<file path="src/rtl/seq_word_encoder_pkg.sv">
// Shared sequencer word types and helpers for the program-memory word encoder.
// Word layout (MSB..LSB): cmd_type[1:0], instr[2:0], cnfg{rsvd[1:0], jmp_dir}, data[7:0].
package seq_word_encoder_pkg;

   localparam int DATA_W = 8;
   localparam int JMP_W  = 6;

   typedef enum logic [1:0] {
      CMD_NOP   = 2'd0,
      RUN_INSTR = 2'd1,
      CMD_WAIT  = 2'd2,
      CMD_HALT  = 2'd3
   } cmd_t;

   typedef enum logic [2:0] {
      INSTR_NOP        = 3'd0,
      INSTR_WRITE      = 3'd1,
      INSTR_READ       = 3'd2,
      INSTR_COMP_JMP   = 3'd3,
      INSTR_UNCOND_JMP = 3'd4,
      INSTR_SET        = 3'd5,
      INSTR_CLR        = 3'd6,
      INSTR_TRIG       = 3'd7
   } instr_t;

   typedef logic [DATA_W-1:0] instr_data_t;

   typedef enum logic {
      JUMP_FWD  = 1'b0,
      JUMP_BACK = 1'b1
   } jmp_dir_t;

   typedef struct packed {
      logic [1:0] rsvd;
      jmp_dir_t   jmp_dir;
   } cnfg_t;

   typedef struct packed {
      cmd_t        cmd_type;
      instr_t      instr;
      cnfg_t       cnfg;
      instr_data_t data;
   } seq_word_t;

   typedef enum logic [1:0] {
      ERR_NONE      = 2'd0,
      ERR_JMP_RANGE = 2'd1,
      ERR_OVERFLOW  = 2'd2
   } enc_err_t;

   typedef enum logic [1:0] {
      IDLE   = 2'd0,
      ACCEPT = 2'd1,
      FLUSH  = 2'd2,
      ERROR  = 2'd3
   } enc_state_t;

   function automatic int get_word_width();
      return $bits(seq_word_t);
   endfunction

   function automatic int get_jmp_width();
      return JMP_W;
   endfunction

   function automatic logic is_jump_instr(input instr_t instr);
      return (instr == INSTR_COMP_JMP) || (instr == INSTR_UNCOND_JMP);
   endfunction

   // Non-RUN_INSTR commands carry no instruction, so that field is forced to NOP.
   function automatic seq_word_t build_word(input cmd_t cmd, input instr_t instr,
                                            input instr_data_t data);
      seq_word_t word;
      word          = '0;
      word.cmd_type = cmd;
      word.instr    = (cmd == RUN_INSTR) ? instr : INSTR_NOP;
      word.data     = data;
      return word;
   endfunction

endpackage

</file>
<file path="src/rtl/seq_word_encoder_jmp.sv">
// seq_jmp_resolve: turns an absolute jump target into a relative magnitude and
// direction for the word being written at the current write pointer.
module seq_jmp_resolve
   import seq_word_encoder_pkg::*;
#(
   parameter int ADDR_W = 8
) (
   input  logic [ADDR_W:0]   i_wr_ptr,
   input  logic [ADDR_W-1:0] i_target,
   output logic [JMP_W-1:0]  o_magnitude,
   output jmp_dir_t          o_dir,
   output logic              o_range_err
);

   localparam int unsigned JMP_MAX = (32'd1 << get_jmp_width()) - 32'd1;

   logic [ADDR_W:0] w_target_ext;
   logic [ADDR_W:0] w_diff;

   assign w_target_ext = {1'b0, i_target};

   always_comb begin
      if (w_target_ext < i_wr_ptr) begin
         o_dir  = JUMP_BACK;
         w_diff = i_wr_ptr - w_target_ext;
      end else begin
         o_dir  = JUMP_FWD;
         w_diff = w_target_ext - i_wr_ptr;
      end
   end

   // Range is judged on the full-width difference, before it is narrowed to the field.
   assign o_range_err = (32'(w_diff) > JMP_MAX);
   assign o_magnitude = JMP_W'(w_diff);

endmodule

</file>
<file path="src/rtl/seq_word_encoder.sv">
// Packs host field sets into sequencer words and writes them to program RAM.
// Optional running XOR checksum of written words: SEQ_WORD_ENCODER_CHECKSUM_EN.
module seq_word_encoder
   import seq_word_encoder_pkg::*;
#(
   parameter int          ADDR_W    = 8,
   parameter int unsigned BASE_ADDR = 0
) (
   input  logic                        clk_i,
   input  logic                        rst_ni,
   input  logic                        start_i,
   input  logic                        s_valid_i,
   output logic                        s_ready_o,
   input  cmd_t                        s_cmd_i,
   input  instr_t                      s_instr_i,
   input  instr_data_t                 s_data_i,
   input  logic [ADDR_W-1:0]           s_jmp_target_i,
   input  logic                        s_last_i,
   output logic                        mem_we_o,
   output logic [ADDR_W-1:0]           mem_addr_o,
   output logic [get_word_width()-1:0] mem_wdata_o,
   output logic                        busy_o,
   output logic                        done_o,
   output logic                        err_o,
   output logic [1:0]                  err_code_o,
   output logic [ADDR_W:0]             words_o,
   output logic [get_word_width()-1:0] checksum_o
);

   localparam int              WORD_W   = get_word_width();
   localparam logic [ADDR_W:0] BASE_PTR = (ADDR_W+1)'(BASE_ADDR);
   localparam logic [ADDR_W:0] LAST_PTR = {1'b0, {ADDR_W{1'b1}}};
   localparam logic [ADDR_W:0] PTR_ONE  = (ADDR_W+1)'(1);

   enc_state_t        r_state;
   enc_err_t          r_err;
   logic              r_ready;
   logic              r_we;
   logic              r_done;
   logic [ADDR_W-1:0] r_addr;
   logic [WORD_W-1:0] r_wdata;
   logic [ADDR_W:0]   r_wr_ptr;
   logic [ADDR_W:0]   r_words;

   logic              w_handshake;
   logic              w_jump;
   logic [JMP_W-1:0]  w_jmp_mag;
   jmp_dir_t          w_jmp_dir;
   logic              w_jmp_range_err;
   seq_word_t         w_word;

   seq_jmp_resolve #(
      .ADDR_W (ADDR_W)
   ) u_jmp_resolve (
      .i_wr_ptr    (r_wr_ptr),
      .i_target    (s_jmp_target_i),
      .o_magnitude (w_jmp_mag),
      .o_dir       (w_jmp_dir),
      .o_range_err (w_jmp_range_err)
   );

   assign w_handshake = s_valid_i && r_ready && (r_state == ACCEPT);
   assign w_jump      = (s_cmd_i == RUN_INSTR) && is_jump_instr(s_instr_i);

   always_comb begin
      w_word = build_word(s_cmd_i, s_instr_i, s_data_i);
      if (w_jump) begin
         w_word.data         = {{(DATA_W-JMP_W){1'b0}}, w_jmp_mag};
         w_word.cnfg.jmp_dir = w_jmp_dir;
      end
   end

   // start_i wins over everything else; a write registered in the previous cycle
   // is already on the memory port, so it still lands before the restart.
   always_ff @(posedge clk_i or negedge rst_ni) begin
      if (!rst_ni) begin
         r_state  <= IDLE;
         r_err    <= ERR_NONE;
         r_ready  <= 1'b0;
         r_we     <= 1'b0;
         r_done   <= 1'b0;
         r_addr   <= BASE_PTR[ADDR_W-1:0];
         r_wdata  <= '0;
         r_wr_ptr <= BASE_PTR;
         r_words  <= '0;
      end else begin
         r_we   <= 1'b0;
         r_done <= 1'b0;
         if (start_i) begin
            r_state  <= ACCEPT;
            r_err    <= ERR_NONE;
            r_ready  <= 1'b1;
            r_wr_ptr <= BASE_PTR;
            r_words  <= '0;
         end else begin
            case (r_state)
               IDLE: begin
                  r_ready <= 1'b0;
               end
               ACCEPT: begin
                  if (w_handshake) begin
                     if (w_jump && w_jmp_range_err) begin
                        r_err   <= ERR_JMP_RANGE;
                        r_state <= ERROR;
                        r_ready <= 1'b0;
                     end else begin
                        r_we     <= 1'b1;
                        r_addr   <= r_wr_ptr[ADDR_W-1:0];
                        r_wdata  <= w_word;
                        r_wr_ptr <= r_wr_ptr + PTR_ONE;
                        r_words  <= r_words + PTR_ONE;
                        if (s_last_i) begin
                           r_state <= FLUSH;
                           r_ready <= 1'b0;
                        end else if (r_wr_ptr == LAST_PTR) begin
                           r_err   <= ERR_OVERFLOW;
                           r_state <= ERROR;
                           r_ready <= 1'b0;
                        end
                     end
                  end
               end
               FLUSH: begin
                  r_done  <= 1'b1;
                  r_ready <= 1'b0;
                  r_state <= IDLE;
               end
               ERROR: begin
                  r_ready <= 1'b0;
               end
               default: begin
                  r_state <= IDLE;
                  r_ready <= 1'b0;
               end
            endcase
         end
      end
   end

`ifdef SEQ_WORD_ENCODER_CHECKSUM_EN
   logic [WORD_W-1:0] r_checksum;

   // Folds in each word as it appears on the memory port, so it is complete by done_o.
   always_ff @(posedge clk_i or negedge rst_ni) begin
      if (!rst_ni) begin
         r_checksum <= '0;
      end else if (start_i) begin
         r_checksum <= '0;
      end else if (r_we) begin
         r_checksum <= r_checksum ^ r_wdata;
      end
   end

   assign checksum_o = r_checksum;
`else
   assign checksum_o = '0;
`endif

   assign s_ready_o   = r_ready;
   assign mem_we_o    = r_we;
   assign mem_addr_o  = r_addr;
   assign mem_wdata_o = r_wdata;
   assign busy_o      = (r_state != IDLE);
   assign done_o      = r_done;
   assign err_o       = (r_err != ERR_NONE);
   assign err_code_o  = r_err;
   assign words_o     = r_words;

endmodule

</file>
<file path="config.mk">
export PLATFORM = ihp-sg13g2
export DESIGN_NAME = seq_word_encoder
export DESIGN_NICKNAME = d
export VERILOG_FILES = /design/src/rtl/seq_word_encoder_pkg.sv /design/src/rtl/seq_word_encoder_jmp.sv /design/src/rtl/seq_word_encoder.sv
export SDC_FILE = /design/constraint.sdc
export NUM_CORES = 1
export LEC_CHECK = 0
export BUFFER_PORTS_ARGS = -buffer_cell sg13g2_buf_4
export CORE_MARGIN = 20
export CORE_UTILIZATION = 55
export DETAILED_ROUTE_END_ITERATION = 7
export MAX_ROUTING_LAYER = Metal4
export PLACE_DENSITY_LB_ADDON = 0.12
export SYNTH_ARGS = -nofsm -noshare
export SYNTH_HDL_FRONTEND = slang
export SYNTH_HIERARCHICAL = 1
export SYNTH_SLANG_ARGS = --single-unit
export TNS_END_PERCENT = 1
</file>
<file path="constraint.sdc">
create_clock -name clk_i -period 2.4 [get_ports clk_i]
set_input_delay 0.24 -clock clk_i [delete_from_list [all_inputs] [get_ports clk_i]]
set_output_delay 0.24 -clock clk_i [all_outputs]
set_load 0.02 [all_outputs]
</file>
# == Word-level counts from Yosys, hierarchy flattened ==
# Cells that the tools add are included.
# totals
mem_count,0
mem_bits_rw,0
regBits,47
in_bits,26
rom_bits,0
latch_bits,0
word_cells,82
output_inout_bits,56
# classes
bitwise_logic,2
multipliers,0
magnitude_cmp,2
mux,36
shifts,0
addsub,4
eq_ne,11
n_reduce_logical,18
div_mod_pow,0
# ops
op,n
$mux W9,10
$mux W2,11
$add A9 B1 Y9 const B,2
$mux W1,12
$eq A9 B8 Y1 const B,1
$gt A9 B6 Y1 const B,1
$lt A8 B9 Y1,1
$sub A8 B9 Y9,1
$sub A9 B8 Y9,1
$reduce_and A4 Y1,2
$reduce_bool A2 Y1,4
$reduce_and A3 Y1,2
$reduce_bool A3 Y1,2
$ne A5 B3 Y1 const B,1
$eq A2 B1 Y1 const B,2
$eq A2 B2 Y1 const B,2
$logic_and A1 B1 Y1,4
$pmux W2 S2,1
$eq A3 B2 Y1 const B,1
$eq A3 B3 Y1 const B,1
$mux W3,1
$ne A3 B2 Y1 const B,1
$ne A3 B3 Y1 const B,1
$reduce_or A3 Y1,1
6 further kinds,7

# == Longest topological paths before layout ==
# Gate-level depths: netlist of run 1.
# logic_depth
ltp_word,8
mapped_depth,13
ltp_nobuf,11

# == Cells and area by module ==
# The synthesis of run 1 kept the hierarchy.
# modules_own_cells
module,instances,cells_each,area_per_inst_um2,seq_area_each_um2
seq_word_encoder,1,293,4541.4,2302.5
seq_jmp_resolve,1,100,1016.0,0.0

# == Worst setup path before layout of run 1 ==
# OpenSTA, ideal clock, no wires.
# synth_path
path_type,reg-to-reg
start,reg r_wr_ptr[1]
end,"reg r_addr[6], in the netlist mem_addr_o[6]"
n_path_buf,2
required_ns,2.278
setup_slack_ns,0.387
synth_period_minus_slack_ns,2.013
t_arrival_ns,1.891
stages_incl_launch_ff,13
path_cell_list,dfrbpq_1 nand2b_2 a221oi_1 o21ai_1 a221oi_1 buf_4 mux2_1 xor2_1 nand4_1 nand2_1 o21ai_1 buf_4 mux2_1
# synth_via
elab_chain_len,6
# synth_lines
item,line,rtl
start: declaration,seq_word_encoder.sv:42,logic [ADDR_W:0] r_wr_ptr;
start signal: assignment,seq_word_encoder.sv:110,r_wr_ptr <= r_wr_ptr + PTR_ONE;
"$sub A8 B9 Y9, or another cell as far along",seq_word_encoder_jmp.sv:28,w_diff = w_target_ext - i_wr_ptr;
$mux W9 *,seq_word_encoder_jmp.sv:23,if (w_target_ext < i_wr_ptr) begin
$gt A9 B6 Y1 *,seq_word_encoder_jmp.sv:33,assign o_range_err = (32'(w_diff) > JMP_MAX);
net w_jmp_range_err,seq_word_encoder.sv:49,logic w_jmp_range_err;
$logic_and A1 B1 Y1 *,seq_word_encoder.sv:102,if (w_jump && w_jmp_range_err) begin
$not A1 Y1 (no source line) *,-,
$reduce_and A4 Y1 (no source line) *,-,
end signal: assignment,seq_word_encoder.sv:82,r_addr <= BASE_PTR[ADDR_W-1:0];
end signal: assignment,seq_word_encoder.sv:108,r_addr <= r_wr_ptr[ADDR_W-1:0];
end: declaration,seq_word_encoder.sv:40,logic [ADDR_W-1:0] r_addr;
# Mark *: on every way through the listed nets, which the timed path passes. The rest lies on a longest branch.
# A chain may end at the register's enable or synchronous reset.

# == Worst setup path after layout of run 1 ==
# layout_path
start,reg r_wr_ptr[1]
end,reg r_wr_ptr[2]
# layout_via
elab_chain_len,6
# layout_lines
item,line
"$sub A8 B9 Y9, or another cell as far along",seq_word_encoder_jmp.sv:28
$mux W9 *,seq_word_encoder_jmp.sv:23
$gt A9 B6 Y1 *,seq_word_encoder_jmp.sv:33
net w_jmp_range_err,seq_word_encoder.sv:49
$logic_and A1 B1 Y1 *,seq_word_encoder.sv:102
$ne A2 B2 Y1 (no source line) *,-
$reduce_and A3 Y1 (no source line) *,-
# Mark *: on every way through the listed nets, which the timed path passes. The rest lies on a longest branch. The select of a mux whose other input is x is not followed.

==> results of run 1 <==
==> final cells by class <==
class                      instances  area (sq um)
inverter                          23         125.2
timing repair buffer              96          1159
tie                               18         130.6
fill                             476          2801
clock inverter                     1         5.443
clock buffer                       9         130.6
sequential                        47          2302
multi-input combinational        287          2825
==> metal layers <==
metal	global-route usage	share of wire	wire, microns	vias up
Metal2	0.2015	0.52	5981	1317
Metal5	-	0	0	-
Metal4	0	0.010	117	0
Metal3	0.1279	0.47	5335	29
Metal1	-	-	-	1527
==> logic make-up after synthesis <==
logic type | Yosys count | share of synthesized area
compound gates | 90 | 0.1537
xor+xnor | 14 | 0.03657
buf+inv | 58 | 0.07607
flops | 47 | 0.4143
mux | 11 | 0.03657
other cells | 1 | 0.001306
simple gates | 172 | 0.2814
==> power by group through the flow <==
stage	sequential (mW)	combinational (mW)	clock, mW
floorplan	1.22	0.161	0
global placement	1.19	0.336	0
detailed placement	1.19	0.344	0
CTS	1.18	0.346	0.315
global route	1.18	0.379	0.339
finish	1.18	0.346	0.307
==> how the worst max path moves through the flow <==
stage	from	end	slack, ns
after floorplan	r_wr_ptr[1]$_DFFE_PN0P_	mem_addr_o[6]$_DFFE_PN0P_	0.39
after global placement	s_jmp_target_i[3]	r_wr_ptr[6]$_DFFE_PN0P_	0.31
after detailed placement	r_wr_ptr[1]$_DFFE_PN0P_	r_wr_ptr[5]$_DFFE_PN0P_	0.23
after CTS	r_wr_ptr[1]$_DFFE_PN0P_	words_o[5]$_DFFE_PN0P_	0.20
after global routing	r_wr_ptr[1]$_DFFE_PN0P_	mem_wdata_o[5]$_DFFE_PN0P_	0.01
final	r_wr_ptr[1]$_DFFE_PN0P_	r_wr_ptr[2]$_DFFE_PN0P_	0.20
==> synthesized netlist by cell type, types with 2 or more instances <==
cell,count
sg13g2_o21ai_1,59
sg13g2_dfrbpq_1,47
sg13g2_nand2_1,34
sg13g2_nor2_1,28
sg13g2_buf_1,25
sg13g2_inv_1,23
sg13g2_a21oi_1,21
sg13g2_nor2b_1,21
sg13g2_nor3_1,18
sg13g2_nand2b_1,17
sg13g2_nand3_1,10
sg13g2_xnor2_1,10
sg13g2_mux2_1,9
sg13g2_nor4_1,9
sg13g2_or3_1,9
sg13g2_buf_2,7
sg13g2_nand4_1,7
sg13g2_or2_1,6
sg13g2_a221oi_1,5
sg13g2_a22oi_1,4
sg13g2_xor2_1,4
sg13g2_and2_1,2
sg13g2_buf_4,2
sg13g2_mux2_2,2
sg13g2_or2_2,2
sg13g2_or4_1,2
==> per-stage QoR <==
step                instances  area, sq um  worst slack (ns)
floorplan                 410         5681            0.3870
global placement          469         6526            0.3092
detailed placement        469         6526            0.2309
CTS                       479         6662            0.2013
global route              481         6679           0.01288
finish                    481         6679            0.1976
==> worst max-delay path: stages, from the launching register on <==
cell and delay [ns]:
sg13g2_dfrbpq_1 0.25, sg13g2_nand2b_2 0.17, sg13g2_a221oi_1 0.21, sg13g2_o21ai_1 0.10
sg13g2_a221oi_1 0.19, sg13g2_mux2_1 0.21, sg13g2_xor2_1 0.09, sg13g2_nand4_1 0.11
sg13g2_nand2_1 0.07, sg13g2_buf_1 0.14, sg13g2_o21ai_1 0.15, sg13g2_buf_2 0.15
sg13g2_or3_1 0.16, sg13g2_a21oi_1 0.08
==> sequential cells by signal, summed over array words and instances (netlist names) <==
signal	flops
mem_we_o	1
err_code_o	2
r_wr_ptr	9
words_o	9
done_o	1
r_state	2
s_ready_o	1
mem_addr_o	8
mem_wdata_o	14
==> timing repair <==
item                                    in CTS  in global routing
gates resized for setup                      0                  1
setup buffers                                0                  2
endpoints found under the setup margin       0                  6
hold buffers                                 0                  0
==> flow_metrics.env, run 1 <==
export IMPL_status="finished, final reports clean"
export IMPL_hold_path_startpoint="start_i"
export IMPL_clk_insertion_delay_late_ns=0.23
export IMPL_floorplan_core_area_sq_um=9480
export IMPL_chipHeight_microns=140.5
export IMPL_max_cap_viol_count=0
export IMPL_most_common_layout_cells="sg13g2_buf_4, sg13g2_o21ai_1, sg13g2_dfrbpq_1, sg13g2_nand2_1, sg13g2_buf_1"
export IMPL_globalRoute_totalOverflow=0
export IMPL_r2r_start="r_wr_ptr[1]$_DFFE_PN0P_"
export IMPL_postSynthCellCount=393
export IMPL_min_delay_worst_endpoint="r_wr_ptr[5]$_DFFE_PN0P_"
export IMPL_antenna_diode_count=0
export IMPL_worst_r2r_endpoint="r_wr_ptr[2]$_DFFE_PN0P_"
export IMPL_worst_setup_path_end_kind="flop"
export IMPL_critical_path_class="reg -> reg"
export IMPL_io_pins=82
export IMPL_ys_warn_count=4
export IMPL_cts_sink_count=47
export IMPL_tapcell_inserted=0
export IMPL_clock_power_share=0.168
export IMPL_cts_tree="built"
export IMPL_first_iter_violations=197
export IMPL_seqPwrFrac=0.644
export IMPL_post_synth_cell_area_avg_sq_um=14.14
export IMPL_max_clock_freq_mhz=454.0
export IMPL_synthToLayoutAreaGrowth_pct=20.18
export IMPL_p_comb_frac=0.189
export IMPL_post_synth_main_area_contributors="sg13g2_dfrbpq_1, sg13g2_o21ai_1, sg13g2_nand2_1, sg13g2_nor2_1, sg13g2_a21oi_1"
export IMPL_post_synth_num_cell_types=36
export IMPL_post_route_util=0.7045
export IMPL_cp_max_fo=8
export IMPL_number_of_max_fanout_violations_in_the_final_report=0
export IMPL_p_per_area_nw_per_um2=274.4
export IMPL_whs_ns=0.1677
export IMPL_relative_slew_slack=0.8427
export IMPL_gr_usage_all_layers=0.1116
export IMPL_timing_hold_worst_class="in -> reg"
export IMPL_worst_hold_path_num_cells=2
export IMPL_io_buffers=63
export IMPL_post_route_drc_count=0
export IMPL_first_pass_iters=4
export IMPL_netlist_area_sq_um=5558
export IMPL_cts_buffers=9
export IMPL_power_report_internal_total_mw=1.445
export IMPL_max_slew_worst_pin_slew_ns=0.3944
export IMPL_setup_reg_to_reg_worst_slack_ns=0.20
export IMPL_die_footprint_sq_um=19750
export IMPL_vias_per_cell=5.973
export IMPL_h_tree_depth_reported_by_cts=3
export IMPL_grt_setup_unrepaired="no"
export IMPL_wire_per_inst_microns=23.77
export IMPL_synth_sequential_area_ratio=0.4143
export IMPL_timing_reg2reg_worst_path_depth=13
export IMPL_worst_setup_hold_path_clk_slew_ns=0.05
export IMPL_power_net_switching_mw=0.3869
export IMPL_cts_buffer_depth=2
export IMPL_synth_largest_area_cell="sg13g2_dfrbpq_1"
export IMPL_fin_setup_tns_ns=0
export IMPL_total_of_endpoints_with_negative_setup_slack_in_the_final_report=0
export IMPL_worst_endpoint_required_ns=2.50
export IMPL_gp_congestion=0.6652
export IMPL_antenna_found_initial=0
export IMPL_finalHoldViolCount=0
export IMPL_worst_ir_drop_vdd_mv=2.466
export IMPL_power_share_switching=0.2111
export IMPL_totalPowerFinal_mw=1.832
export IMPL_worstPathArrival_ns=2.30
export IMPL_final_max_slew_viol_count=0
export IMPL_timing_final_crit_period_ns=2.202
export IMPL_skew_ns=0.004307
export IMPL_nets=508
export IMPL_wl_mm=11.43
export IMPL_cp_start_kind="flop"
export IMPL_synth_ff_latch_count=47
export IMPL_post_synth_top_area_fraction=0.4143
export IMPL_final_period_util=0.9177
export IMPL_number_of_global_route_vias_before_repair=2914
export IMPL_postRouteAntennaNets=0
export IMPL_proportion_of_layout_cells_with_a_drive_suffix_above_1=0.1726
export IMPL_final_common_cell="sg13g2_buf_4"
export IMPL_fp_dieW_microns=140.5
export IMPL_grt_max_degree=9
export IMPL_clockRootBuffer="sg13g2_buf_4"
export IMPL_rows=25
export IMPL_detailedPlacementHpwl_mm=9.265
export IMPL_synth_top_flop_cell="sg13g2_dfrbpq_1"
export IMPL_initial_standard_cell_utilization_of_the_core=0.5862
export IMPL_leakage_nw=211.8
export IMPL_grt_first_pass_wirelength_mm=18.15
export IMPL_route_vias_total=2873
No activity file was read; power rests on OpenSTA's default activity.
==> run 2, diff against run 1 <==
--- a/config.mk
+++ b/config.mk
@@ -7,7 +7,7 @@
 export LEC_CHECK = 0
 export BUFFER_PORTS_ARGS = -buffer_cell sg13g2_buf_4
 export CORE_MARGIN = 20
-export CORE_UTILIZATION = 55
+export CORE_UTILIZATION = 59
 export DETAILED_ROUTE_END_ITERATION = 7
 export MAX_ROUTING_LAYER = Metal4
 export PLACE_DENSITY_LB_ADDON = 0.12
==> constraint.sdc (replaced) <==
create_clock -name clk_i -period 2.7 [get_ports clk_i]
set_input_delay 0.27 -clock clk_i [delete_from_list [all_inputs] [get_ports clk_i]]
set_output_delay 0.27 -clock clk_i [all_outputs]
set_load 0.02 [all_outputs]
==> run 2 against run 1 <==
Clock power down 13%. Global-route usage up 0.44 points. Wire length down 1.4%. Hold slack better by 0.025 ns. Design area down 0.41%. Sequential share of layout area up 0.14 points. Clock-buffer cell count unchanged. Power down 11%. Clock skew up 0.0014 ns. Non-clock buffer count down 3. Register-to-register slack better by 0.12 ns. Critical endpoint is now mem_wdata_o[7]$_DFFE_PN0P_.
==> flow_metrics.env, run 2 (same netlist as run 1, synthesis figures left out) <==
export IMPL_cts_sink_count=47
export IMPL_cp_max_fo=8
export IMPL_setup_worst_path_end="mem_wdata_o[7]$_DFFE_PN0P_"
export IMPL_max_clock_freq_mhz=420.5
export IMPL_wire_per_inst_microns=23.58
export IMPL_number_of_global_route_vias_before_repair=2939
export IMPL_vias_per_cell=6.025
export IMPL_cts_hold_buffers=0
export IMPL_post_route_drc_count=0
export IMPL_gr_usage_all_layers=0.1159
export IMPL_io_pins=82
export IMPL_synthToLayoutAreaGrowth_pct=19.69
export IMPL_tapcell_inserted=0
export IMPL_io_buffers=63
export IMPL_post_route_util=0.7600
export IMPL_finalHoldViolCount=0
export IMPL_post_cts_resized=0
export IMPL_initial_standard_cell_utilization_of_the_core=0.6350
export IMPL_final_common_cell="sg13g2_buf_4"
export IMPL_layout_filler_cells=399
export IMPL_detailedPlacementHpwl_mm=9.410
export IMPL_route_vias_total=2880
export IMPL_worst_setup_path_end_kind="flop"
export IMPL_ff_latch_area_sq_um=2302
export IMPL_first_pass_iters=4
export IMPL_cp_cell_sequence="nand2b_2, a221oi_1, o21ai_1, a221oi_1, mux2_1, xor2_1, nand4_1, nand2_1, o21ai_1, buf_1, buf_1, nand2_1, o21ai_1"
export IMPL_max_slew_worst_pin_slew_ns=0.3896
export IMPL_critical_path_slowest_cell="sg13g2_a221oi_1"
export IMPL_cts_buffer_depth=2
export IMPL_totalPowerFinal_mw=1.624
export IMPL_h_tree_depth_reported_by_cts=3
export IMPL_power_net_switching_mw=0.3405
export IMPL_skew_ns=0.005715
export IMPL_power_share_switching=0.2097
export IMPL_place_inst=468
export IMPL_grt_max_degree=9
export IMPL_globalRoute_totalOverflow=0
export IMPL_metal4_length_microns=269
export IMPL_chipHeight_microns=137.1
export IMPL_gp_congestion=0.7028
export IMPL_critical_path_class="reg -> reg"
export IMPL_clk_insertion_delay_late_ns=0.23
export IMPL_status="finished, final reports clean"
export IMPL_cp_start_kind="flop"
export IMPL_number_of_max_fanout_violations_in_the_final_report=0
export IMPL_p_per_area_nw_per_um2=244.1
export IMPL_worstPathArrival_ns=2.48
export IMPL_timing_critical_path_from="r_wr_ptr[1]$_DFFE_PN0P_"
export IMPL_timing_critical_path_slowest_cell_delay_ns=0.30
export IMPL_nets=505
export IMPL_clockRootBuffer="sg13g2_buf_4"
export IMPL_p_comb_frac=0.189
export IMPL_die_footprint_sq_um=18780
export IMPL_antenna_found_initial=0
export IMPL_worst_ir_drop_vdd_mv=2.902
export IMPL_relative_slew_slack=0.8446
export IMPL_antenna_diode_count=0
export IMPL_fin_setup_tns_ns=0
export IMPL_detail_route_wirelength_metal2_mm=5.712
export IMPL_cts_buffers=9
export IMPL_routed_wl_metal3_mm=5.289
export IMPL_fp_dieW_microns=137.1
export IMPL_postRouteAntennaNets=0
export IMPL_wl_mm=11.27
export IMPL_multiInputGateArea_sq_um=2825
export IMPL_final_max_slew_viol_count=0
export IMPL_clock_power_share=0.165
export IMPL_max_cap_viol_count=0
export IMPL_worst_endpoint_required_ns=2.80
export IMPL_most_common_layout_cells="sg13g2_buf_4, sg13g2_o21ai_1, sg13g2_dfrbpq_1, sg13g2_nand2_1, sg13g2_buf_1"
export IMPL_timing_hold_worst_class="in -> reg"
export IMPL_hold_path_startpoint="start_i"
export IMPL_floorplan_core_area_sq_um=8753
export IMPL_grt_setup_unrepaired="no"
export IMPL_first_iter_violations=174
export IMPL_r2r_start="r_wr_ptr[1]$_DFFE_PN0P_"
export IMPL_total_of_endpoints_with_negative_setup_slack_in_the_final_report=0
export IMPL_rows=24
export IMPL_power_report_internal_total_mw=1.283
export IMPL_cts_repair_timing_setup_buffer_count=0
export IMPL_layout_cells_non_filler=478
export IMPL_grt_first_pass_wirelength_mm=18.39
export IMPL_proportion_of_layout_cells_with_a_drive_suffix_above_1=0.1674
export IMPL_cts_tree="built"
export IMPL_timing_final_crit_period_ns=2.378
export IMPL_seqPwrFrac=0.646
export IMPL_setup_reg_to_reg_worst_slack_ns=0.32
export IMPL_worst_setup_hold_path_clk_slew_ns=0.05
export IMPL_leakage_nw=174.1
export IMPL_worst_r2r_endpoint="mem_wdata_o[7]$_DFFE_PN0P_"
export IMPL_largest_register_ff_count=14
export IMPL_final_period_util=0.8807
export IMPL_critPathMostFrequentCell="sg13g2_o21ai_1"
export IMPL_timing_reg2reg_worst_path_depth=13
## run 2: changes by cell type in the layout (fill, tap and decap cells not counted), sizes merged
cell	delta
buf	-3
## run 2: critical path, delay by kind of cell (launching register included)
kind                      cells  cell delay, ns
muxes                         1            0.24
buffers and inverters         2            0.36
and+or+nand+nor               4            0.48
xor gates and xnor gates      1            0.10
DFF                           1            0.25
AOI/OAI and AO/OA             5            0.81
## run 2: area by class of cell
type,count,share of cell area
clock buffers,9,0.01964
clock inverters,1,0.0008183
inverters,23,0.01882
multi-input cells,287,0.4247
flip-flops and latches,47,0.3462
tie cells,18,0.01964
repair buffers,93,0.1702
## run 2: metal layers
metal   up-vias  share of wire  track usage
Metal5        -              0            -
Metal4        0          0.024            0
Metal3       60           0.47       0.1350
Metal2     1298           0.51       0.2066
Metal1     1522              -            -
## run 2: how the worst min path moves through the flow
stage	to	slack [ns]	depth (start not counted)
6_report	r_wr_ptr[6]$_DFFE_PN0P_	0.19	2
5_1_grt	r_wr_ptr[5]$_DFFE_PN0P_	0.18	2
4_1_cts	r_wr_ptr[6]$_DFFE_PN0P_	0.19	2
3_5_place_dp	mem_wdata_o[12]$_DFFE_PN0P_	0.28	2
3_3_place_gp	done_o$_DFF_PN0_	0.27	1
2_1_floorplan	done_o$_DFF_PN0_	0.26	1
## run 2: power groups by stage
| stage | combinational (mW) | sequential (mW) | clock, mW |
|---|---|---|---|
| after CTS | 0.307 | 1.05 | 0.271 |
| after global placement | 0.298 | 1.06 | 0 |
| after global routing | 0.334 | 1.05 | 0.296 |
| after floorplan | 0.143 | 1.09 | 0 |
| after detailed placement | 0.305 | 1.06 | 0 |
| final | 0.307 | 1.05 | 0.268 |
## run 2: through the flow
step                      cell area [sq um]  hold slack, ns  worst slack (ns)
after floorplan                        5681          0.2567            0.6870
after global placement                 6516          0.2733            0.4693
after detailed placement               6516          0.2782            0.3407
after CTS                              6652          0.1857            0.3343
after global routing                   6652          0.1801           0.09048
final                                  6652          0.1929            0.3220
==> run 3, diff against run 2 <==
--- a/config.mk
+++ b/config.mk
@@ -10,7 +10,7 @@
 export CORE_UTILIZATION = 59
 export DETAILED_ROUTE_END_ITERATION = 7
 export MAX_ROUTING_LAYER = Metal4
-export PLACE_DENSITY_LB_ADDON = 0.12
+export PLACE_DENSITY = 0.88
 export SYNTH_ARGS = -nofsm -noshare
 export SYNTH_HDL_FRONTEND = slang
 export SYNTH_HIERARCHICAL = 1
==> run 3 against run 2 <==
Critical path type unchanged. Design area rose by 0.11%. Setup slack improved by 0.013 ns. Via count is 0.42% higher. Power is 0.10% lower. Wire length fell by 0.86%. Core utilization increased by 0.083 points. Die area unchanged. Clock power barely moved. Sequential power is essentially flat. Global-route usage barely moved. Register-to-register slack about the same.
==> flow_metrics.env, run 3 (same netlist as run 1, synthesis figures left out) <==
export IMPL_antenna_diode_count=0
export IMPL_ff_latch_area_sq_um=2302
export IMPL_top_layer_used="Metal4"
export IMPL_max_clock_freq_mhz=422.9
export IMPL_number_of_global_route_vias_before_repair=2912
export IMPL_p_per_area_nw_per_um2=243.6
export IMPL_number_of_max_fanout_violations_in_the_final_report=0
export IMPL_worstPathArrival_ns=2.46
export IMPL_post_cts_resized=0
export IMPL_cts_tree="built"
export IMPL_detail_route_wirelength_metal2_mm=5.742
export IMPL_io_pins=82
export IMPL_first_iter_violations=151
export IMPL_max_cap_viol_count=0
export IMPL_worst_setup_hold_path_clk_slew_ns=0.04
export IMPL_largest_register_ff_count=14
export IMPL_globalRoute_totalOverflow=0
export IMPL_post_route_drc_count=0
export IMPL_cts_repair_timing_setup_buffer_count=0
export IMPL_multiInputGateArea_sq_um=2825
export IMPL_timing_hold_worst_class="in -> reg"
export IMPL_timing_critical_path_from="r_wr_ptr[1]$_DFFE_PN0P_"
export IMPL_minimum_setup_slack_after_placement_ns=0.3609
export IMPL_initial_standard_cell_utilization_of_the_core=0.6350
export IMPL_clk_insertion_delay_late_ns=0.22
export IMPL_timing_reg2reg_worst_path_depth=14
export IMPL_worst_setup_path_end_kind="flop"
export IMPL_worst_ir_drop_vdd_mv=2.844
export IMPL_grt_setup_unrepaired="no"
export IMPL_fin_setup_tns_ns=0
export IMPL_wl_mm=11.17
export IMPL_first_pass_iters=4
export IMPL_cts_buffer_depth=2
export IMPL_io_buffers=63
export IMPL_cts_buffers=9
export IMPL_setup_worst_path_end="mem_wdata_o[2]$_DFFE_PN0P_"
export IMPL_worst_r2r_endpoint="mem_wdata_o[2]$_DFFE_PN0P_"
export IMPL_skew_ns=0.002772
export IMPL_grt_first_pass_wirelength_mm=18.45
export IMPL_postRouteAntennaNets=0
export IMPL_floorplan_core_area_sq_um=8753
export IMPL_finalHoldViolCount=0
export IMPL_timing_final_crit_period_ns=2.365
export IMPL_cp_max_fo=8
export IMPL_grt_max_degree=9
export IMPL_cts_sink_count=47
export IMPL_r2r_start="r_wr_ptr[1]$_DFFE_PN0P_"
export IMPL_wire_per_inst_microns=23.33
export IMPL_proportion_of_layout_cells_with_a_drive_suffix_above_1=0.1670
export IMPL_final_period_util=0.8759
export IMPL_critical_path_class="reg -> reg"
export IMPL_routed_wl_metal3_mm=5.028
export IMPL_relative_slew_slack=0.8487
export IMPL_total_of_endpoints_with_negative_setup_slack_in_the_final_report=0
export IMPL_final_common_cell="sg13g2_buf_4"
export IMPL_rows=24
export IMPL_layout_filler_cells=412
export IMPL_clockRootBuffer="sg13g2_buf_4"
export IMPL_synthToLayoutAreaGrowth_pct=19.82
export IMPL_tapcell_inserted=0
export IMPL_fp_dieW_microns=137.1
export IMPL_most_common_layout_cells="sg13g2_buf_4, sg13g2_o21ai_1, sg13g2_dfrbpq_1, sg13g2_nand2_1, sg13g2_buf_1"
export IMPL_detailedPlacementHpwl_mm=9.239
export IMPL_worst_endpoint_required_ns=2.80
export IMPL_gp_congestion=0.6911
export IMPL_cp_start_kind="flop"
export IMPL_setup_reg_to_reg_worst_slack_ns=0.34
export IMPL_max_slew_worst_pin_slew_ns=0.3793
export IMPL_final_max_slew_viol_count=0
export IMPL_die_footprint_sq_um=18780
export IMPL_route_vias_total=2892
export IMPL_fin_ws_ns=0.3352
export IMPL_status="finished, final reports clean"
export IMPL_antenna_found_initial=0
export IMPL_gr_usage_all_layers=0.1162
export IMPL_chipHeight_microns=137.1
export IMPL_leakage_nw=172.6
export IMPL_h_tree_depth_reported_by_cts=3
export IMPL_nets=506
export IMPL_metal4_length_microns=403
export IMPL_vias_per_cell=6.038
export IMPL_cts_hold_buffers=0
==> run 3: cell count changes in the layout (fill, tap and decap cells not counted) <==
cell and delta:
sg13g2_buf_1 +1
==> run 3: metal layers <==
layer | vias up | GRT usage
Metal1 | 1530 | -
Metal2 | 1294 | 0.2110
Metal3 | 68 | 0.1311
Metal4 | 0 | 0.001468
Metal5 | - | -
==> run 3: critical path: stages (launching register included) <==
cell and delay, ns:
sg13g2_dfrbpq_1 0.25, sg13g2_nand2b_2 0.18, sg13g2_a221oi_1 0.23, sg13g2_o21ai_1 0.10
sg13g2_a221oi_1 0.18, sg13g2_buf_1 0.16, sg13g2_and2_1 0.11, sg13g2_a22oi_1 0.06
sg13g2_nand4_1 0.06, sg13g2_nand2_1 0.16, sg13g2_o21ai_1 0.21, sg13g2_buf_1 0.21
sg13g2_buf_1 0.20, sg13g2_nand2_1 0.09, sg13g2_o21ai_1 0.04
==> run 3: metrics by stage <==
step | hold slack, ns | power (mW) | util | instance area [sq um] | std cells
2_1_floorplan | 0.2567 | 1.231 | - | 5681 | 410
3_3_place_gp | 0.2754 | 1.357 | 0.7452 | 6523 | 469
3_5_place_dp | 0.2784 | 1.367 | 0.7452 | 6523 | 469
4_1_cts | 0.1881 | 1.630 | 0.7608 | 6659 | 479
5_1_grt | 0.1786 | 1.687 | 0.7608 | 6659 | 479
6_report | 0.2008 | 1.622 | 0.7608 | 6659 | 479
==> run 3: how the worst min path moves through the flow <==
stage / startpoint / endpoint / slack, ns / depth (start not counted)
floorplan: r_state[0]$_DFFE_PN0P_ / done_o$_DFF_PN0_ / 0.26 / 1
global placement: mem_wdata_o[2]$_DFFE_PN0P_ / mem_wdata_o[2]$_DFFE_PN0P_ / 0.28 / 2
detailed placement: mem_wdata_o[11]$_DFFE_PN0P_ / mem_wdata_o[11]$_DFFE_PN0P_ / 0.28 / 2
CTS: start_i / r_wr_ptr[5]$_DFFE_PN0P_ / 0.19 / 2
global route: start_i / r_wr_ptr[5]$_DFFE_PN0P_ / 0.18 / 2
finish: start_i / r_wr_ptr[5]$_DFFE_PN0P_ / 0.20 / 2
==> run 3: final cells by class <==
cell class / instances / share of cell area
multi-input combinational: 287 / 0.4243
sequential: 47 / 0.3458
timing repair buffer: 94 / 0.1711
clock buffer: 9 / 0.01962
tie: 18 / 0.01962
inverter: 23 / 0.01880
clock inverter: 1 / 0.0008174
==> run 3: power breakdown <==
group	switching (mW)	internal [mW]
sequential	0.0276	1.02
clock	0.143	0.124
combinational	0.168	0.138
